<file path="src/rtl/qam16_symbol_sequencer.sv">
// -----------------------------------------------------------------------------
// qam16_symbol_sequencer
//
// Accepts 4-bit QAM-16 symbols over a valid/ready handshake, maps each one to
// signed I/Q amplitude words, and holds each symbol for one full carrier period
// of 2**width_sel samples.  While a symbol is held it drives the phase index
// `sel` and the `start` qualifier for the downstream sine/cosine carrier
// multipliers.  A one-entry holding buffer lets consecutive symbols run
// back-to-back with no gap in `start`.
//
// Level map selection:
//   QAM_GRAY_MAP_EN defined     : Gray map    00->-3, 01->-1, 11->+1, 10->+3
//   QAM_GRAY_MAP_EN not defined : binary map  00->-3, 01->-1, 10->+1, 11->+3
//
// Ports:
//   clk        in   system clock, rising edge
//   rst_n      in   asynchronous active-low reset
//   sym_in     in   symbol; [3:2] selects I level, [1:0] selects Q level
//   sym_valid  in   sym_in valid
//   sym_ready  out  holding buffer empty (driven straight from a flop)
//   i_data     out  signed I amplitude of the current symbol
//   q_data     out  signed Q amplitude of the current symbol
//   sel        out  carrier phase index of the current sample
//   start      out  i_data/q_data/sel are valid carrier inputs
//   sym_strobe out  one-cycle pulse on the first sample of each symbol
//   underrun   out  one-cycle pulse when a period ends with nothing buffered
// -----------------------------------------------------------------------------
module qam16_symbol_sequencer #(
  parameter int width_sym = 16,
  parameter int width_sel = 4,
  parameter int AMP_UNIT  = 2048
) (
  input  logic                        clk,
  input  logic                        rst_n,
  input  logic [3:0]                  sym_in,
  input  logic                        sym_valid,
  output logic                        sym_ready,
  output logic signed [width_sym-1:0] i_data,
  output logic signed [width_sym-1:0] q_data,
  output logic [width_sel-1:0]        sel,
  output logic                        start,
  output logic                        sym_strobe,
  output logic                        underrun
);

  typedef enum logic {IDLE, RUN} state_t;

  localparam logic [width_sel-1:0] SEL_MAX = '1;

  state_t                      state_q, state_d;
  logic                        buf_full_q, buf_full_d;
  logic [3:0]                  buf_sym_q, buf_sym_d;
  logic signed [width_sym-1:0] i_q, i_d;
  logic signed [width_sym-1:0] q_q, q_d;
  logic [width_sel-1:0]        sel_q, sel_d;
  logic                        start_q, start_d;
  logic                        strobe_q, strobe_d;
  logic                        underrun_q, underrun_d;
  logic                        accept;
  logic                        load;

  // Two-bit level selector to signed amplitude word.
  function automatic logic signed [width_sym-1:0] amp(input logic [1:0] bits);
    int lvl;
`ifdef QAM_GRAY_MAP_EN
    case (bits)
      2'b00:   lvl = -3;
      2'b01:   lvl = -1;
      2'b11:   lvl = 1;
      default: lvl = 3;
    endcase
`else
    case (bits)
      2'b00:   lvl = -3;
      2'b01:   lvl = -1;
      2'b10:   lvl = 1;
      default: lvl = 3;
    endcase
`endif
    return width_sym'(lvl * AMP_UNIT);
  endfunction

  always_comb begin
    state_d    = state_q;
    buf_full_d = buf_full_q;
    buf_sym_d  = buf_sym_q;
    i_d        = i_q;
    q_d        = q_q;
    sel_d      = sel_q;
    start_d    = start_q;
    strobe_d   = 1'b0;
    underrun_d = 1'b0;
    load       = 1'b0;

    // Ready is the registered "buffer empty" flag, so an accept can only
    // land in an empty buffer.
    accept = sym_valid && !buf_full_q;

    case (state_q)
      IDLE: begin
        start_d = 1'b0;
        if (buf_full_q) load = 1'b1;
      end
      default: begin
        if (sel_q != SEL_MAX) begin
          sel_d = sel_q + 1'b1;
        end else if (buf_full_q) begin
          load = 1'b1;
        end else begin
          state_d    = IDLE;
          start_d    = 1'b0;
          sel_d      = '0;
          i_d        = '0;
          q_d        = '0;
          underrun_d = 1'b1;
        end
      end
    endcase

    if (load) begin
      state_d    = RUN;
      i_d        = amp(buf_sym_q[3:2]);
      q_d        = amp(buf_sym_q[1:0]);
      sel_d      = '0;
      start_d    = 1'b1;
      strobe_d   = 1'b1;
      buf_full_d = 1'b0;
    end

    // A new symbol always goes through the buffer, even if it was just drained.
    if (accept) begin
      buf_full_d = 1'b1;
      buf_sym_d  = sym_in;
    end
  end

  always_ff @(posedge clk or negedge rst_n) begin
    if (!rst_n) begin
      state_q    <= IDLE;
      buf_full_q <= 1'b0;
      i_q        <= '0;
      q_q        <= '0;
      sel_q      <= '0;
      start_q    <= 1'b0;
      strobe_q   <= 1'b0;
      underrun_q <= 1'b0;
    end else begin
      state_q    <= state_d;
      buf_full_q <= buf_full_d;
      i_q        <= i_d;
      q_q        <= q_d;
      sel_q      <= sel_d;
      start_q    <= start_d;
      strobe_q   <= strobe_d;
      underrun_q <= underrun_d;
    end
  end

  // Buffer payload is qualified by buf_full_q, so it needs no reset.
  always_ff @(posedge clk) begin
    buf_sym_q <= buf_sym_d;
  end

  assign sym_ready  = !buf_full_q;
  assign i_data     = i_q;
  assign q_data     = q_q;
  assign sel        = sel_q;
  assign start      = start_q;
  assign sym_strobe = strobe_q;
  assign underrun   = underrun_q;

endmodule

</file>
<file path="config.mk">
export PLATFORM = asap7
export DESIGN_NAME = qam16_symbol_sequencer
export DESIGN_NICKNAME = d
export VERILOG_FILES = /design/src/rtl/qam16_symbol_sequencer.sv
export SDC_FILE = /design/constraint.sdc
export NUM_CORES = 1
export LEC_CHECK = 0
export ABC_AREA = 1
export BUFFER_PORTS_ARGS = -buffer_cell BUFx2_ASAP7_75t_R
export CORE_ASPECT_RATIO = 1.4
export CORE_MARGIN = 1
export CORE_UTILIZATION = 35
export CORNER = BC
export CTS_CLUSTER_DIAMETER = 40
export DETAILED_ROUTE_END_ITERATION = 10
export HOLD_SLACK_MARGIN = 10.0
export PLACE_DENSITY_LB_ADDON = 0.1
export SLEW_MARGIN = 0
export SYNTH_ARGS = -nofsm -noshare
export SYNTH_HDL_FRONTEND = slang
export SYNTH_SLANG_ARGS = --single-unit
</file>
<file path="constraint.sdc">
# times in ps, capacitances in fF
create_clock -name clk -period 230 [get_ports clk]
set_clock_uncertainty 15 [all_clocks]
set_input_delay 46 -clock clk [delete_from_list [all_inputs] [get_ports clk]]
set_output_delay 46 -clock clk [all_outputs]
set_load 0.5 [all_outputs]
</file>
==> impl_metrics.yaml <==
logic_synthesis:
  synth_comb_area_leader: "buffers and inverters"
  synth_cells: 107
  yosysSeqAreaShare: 0.473
  ys_ff_latch: 18
  yosys.area_share.simple: 0.112
  synth_xor_area_frac: 0.0117
  synth_area_um2: 13.7
  synthAdderAreaFrac: 0
  synth_cell_types: 20
  yosysWarningCount: 1
  synth_compound_area_frac: 0.179
  syn_avg_cell_area_um2: 0.128
finish:
  antenna_cells: 0
  drive_gt1_frac: 0.283
  fillerInstances: 217
  num-nets-final: 153
  syn2layout_area_growth_pct: 24.7
  final_cell_mix: "BUFx2 (32), TIELOx1 (22), INVx1 (17)"
  final_common_cell: "BUFx2"
worst_setup_path:
  path_class: "reg -> out"
  endpoint_kind: "output port"
  worstPathArrival_ps: 121
  cp-start-kind: "flop"
  worstPathMaxFanout: 5
  r2r_slack_ps: 56
  crit_required_ps: 169
global_routing:
  grt_max_degree: 15
  globalRouteOverflowTotal: 0
  grt_pass1_wl_um: 361
  grt_pass1_vias: 828
  grt_usage: 0.0427
detailed_routing:
  wl_m4_um: 27
  routed_wl_um: 229
  wl_m2_um: 68
  final_antenna_net_count: 0
  via_per_inst: 4.17
  drt_iter0_drc: 6
  wl_per_cell_um: 1.15
  drt_pass1_iterations: 2
  dr_wl_m3_um: 109
  post-route-drc-count: 0
  vias: 829
pwr:
  power_frac_comb: 0.451
  p_sw_uw: 219
  peakVddDrop_mv: 11.5
  clock_power_share: 0.114
  cellInternalPower_uw: 347
  seq_power_share: 0.435
  switching_share: 0.386
  power_density_mw_per_mm2: 33100
  power.leakage_nw: 6.76
  power_uw: 566
floorplanning:
  die_h_um: 9.40
  std_cell_rows: 27
  die_x_um: 7.29
  start_util: 0.359
  ios: 47
  coreArea_um2: 38.2
  die-area_um2: 68.5
run:
  cap_violations: 0
timing:
  hold_viol: 0
  tns_ps: 0
  setup_violations: 0
  worstMarginPinSlew_ps: 64.5
  maxSlewViolCount: 0
  maxSlewHeadroom: 0.798
  rsz0062_at_grt: "false"
  fin_crit_sh: 0.789
  period_needed_ps: 182
  fmax_mhz: 5510
cts:
  clk_pin_slew_ps: 22
  cts_resized: 0
  cts_buffer_depth: 2
  cts_max_level: 1
  insertion_delay_ps: 33
  clock_sinks: 18
  cts_tree: "built"
  postCtsSetupBuffers: 0
  cts_buffers: 3
  cts-root-buf: "BUFx2"
place:
  io_buffers: 24
  gp_congestion: 0.486
  dpl.hpwl_um: 191
status:
  status: "completed"
hold_path:
  hold_path_class: "in -> async"
-- synthesized netlist by cell type, drive strengths merged --
| library cell | instances | area share |
|---|---|---|
| OA22 | 1 | 0.011 |
| OAI21 | 13 | 0.11 |
| TIEHI | 1 | 0.0032 |
| AO21 | 5 | 0.032 |
| DFFASRHQN | 14 | 0.39 |
| DFFHQN | 4 | 0.085 |
| NOR2 | 9 | 0.062 |
| OR4 | 1 | 0.0075 |
| NAND2 | 3 | 0.023 |
| AND3 | 1 | 0.0064 |
| BUF | 29 | 0.16 |
| INV | 19 | 0.063 |
| TIELO | 1 | 0.0032 |
| AOI21 | 3 | 0.026 |
| AND2 | 2 | 0.013 |
| XOR2 | 1 | 0.012 |
-- what timing repair did --
action                                  CTS  global route
hold endpoints to repair                 18             0
hold buffers                              5             0
endpoints found under the setup margin    0             0
-- path summary, 6_finish.rpt --
kind	from	end	depth (start not counted)
max	sel[0]	sel[0]	2
min	rst_n	buf_full_q	2
max reg2reg	sel[0]	sel[3]	4
min reg2reg	buf_sym_q[0]	q_data[12]	1
max in group asynchronous	rst_n	sym_strobe	2
min in group clk	sym_in[2]	buf_sym_q[2]	3
-- worst max-delay path, stage by stage (launching register included) --
cell and delay [ps]:
DFFASRHQNx1 62, INVx1 12, BUFx2 14
-- power groups by stage --
stage	Combinational [mW]	Clock [mW]	Sequential (mW)
floorplan	0.216	0	0.239
global placement	0.257	0	0.251
detailed placement	0.258	0	0.251
CTS	0.260	0.0670	0.247
global route	0.272	0.0695	0.250
finish	0.255	0.0646	0.246
-- metal layers --
| layer | GRT usage | vias to the layer above | share of wire |
|---|---|---|---|
| M1 | - | 336 | - |
| M2 | 0.0700 | 404 | 0.30 |
| M3 | 0.0851 | 58 | 0.48 |
| M4 | 0.0233 | 31 | 0.12 |
| M5 | 0.0317 | 0 | 0.11 |
| M6 | 0 | 0 | 0 |
| M7 | 0 | - | 0 |
-- cell families (layout without fill, tap and decap cells) --
group	after synthesis	count (layout)
buffers and inverters	48	52
AOI/OAI and AO/OA	22	22
xor gates and xnor gates	1	1
other	2	36
DFF	18	18
and+or+nand+nor	16	16
-- registers in the layout (all words and copies together) (netlist names) --
| signal | cells |
|---|---|
| state_q | 1 |
| sel | 4 |
| i_data | 2 |
| buf_sym_q | 4 |
| buf_full_q | 1 |
| sym_strobe | 1 |
| q_data | 3 |
| underrun | 1 |
| start | 1 |
-- cell type report --
type                       count  area, um2  share of cell area
sequential                    18       6.47               0.379
multi-input combinational     39       4.14               0.243
timing repair buffer          29       2.11               0.124
tap                           54       1.57              0.0922
tie                           36       1.57              0.0922
inverter                      19      0.860              0.0504
clock buffer                   4      0.335              0.0196
-- stage by stage --
| stage | cells | setup slack [ps] | area [um2] | hold WS (ps) | util |
|---|---|---|---|---|---|
| 2_1_floorplan | 141 | 67.1 | 15.2 | 14.1 | - |
| 3_3_place_gp | 190 | 61.8 | 16.4 | 20.6 | 0.429 |
| 3_5_place_dp | 190 | 58.9 | 16.4 | 20.6 | 0.429 |
| 4_1_cts | 199 | 47.3 | 17.1 | 10.7 | 0.447 |
| 5_1_grt | 199 | 43.7 | 17.1 | 10.3 | 0.447 |
| 6_report | 199 | 48.5 | 17.1 | 11.2 | 0.447 |
No activity file was read; power rests on OpenSTA's default activity.
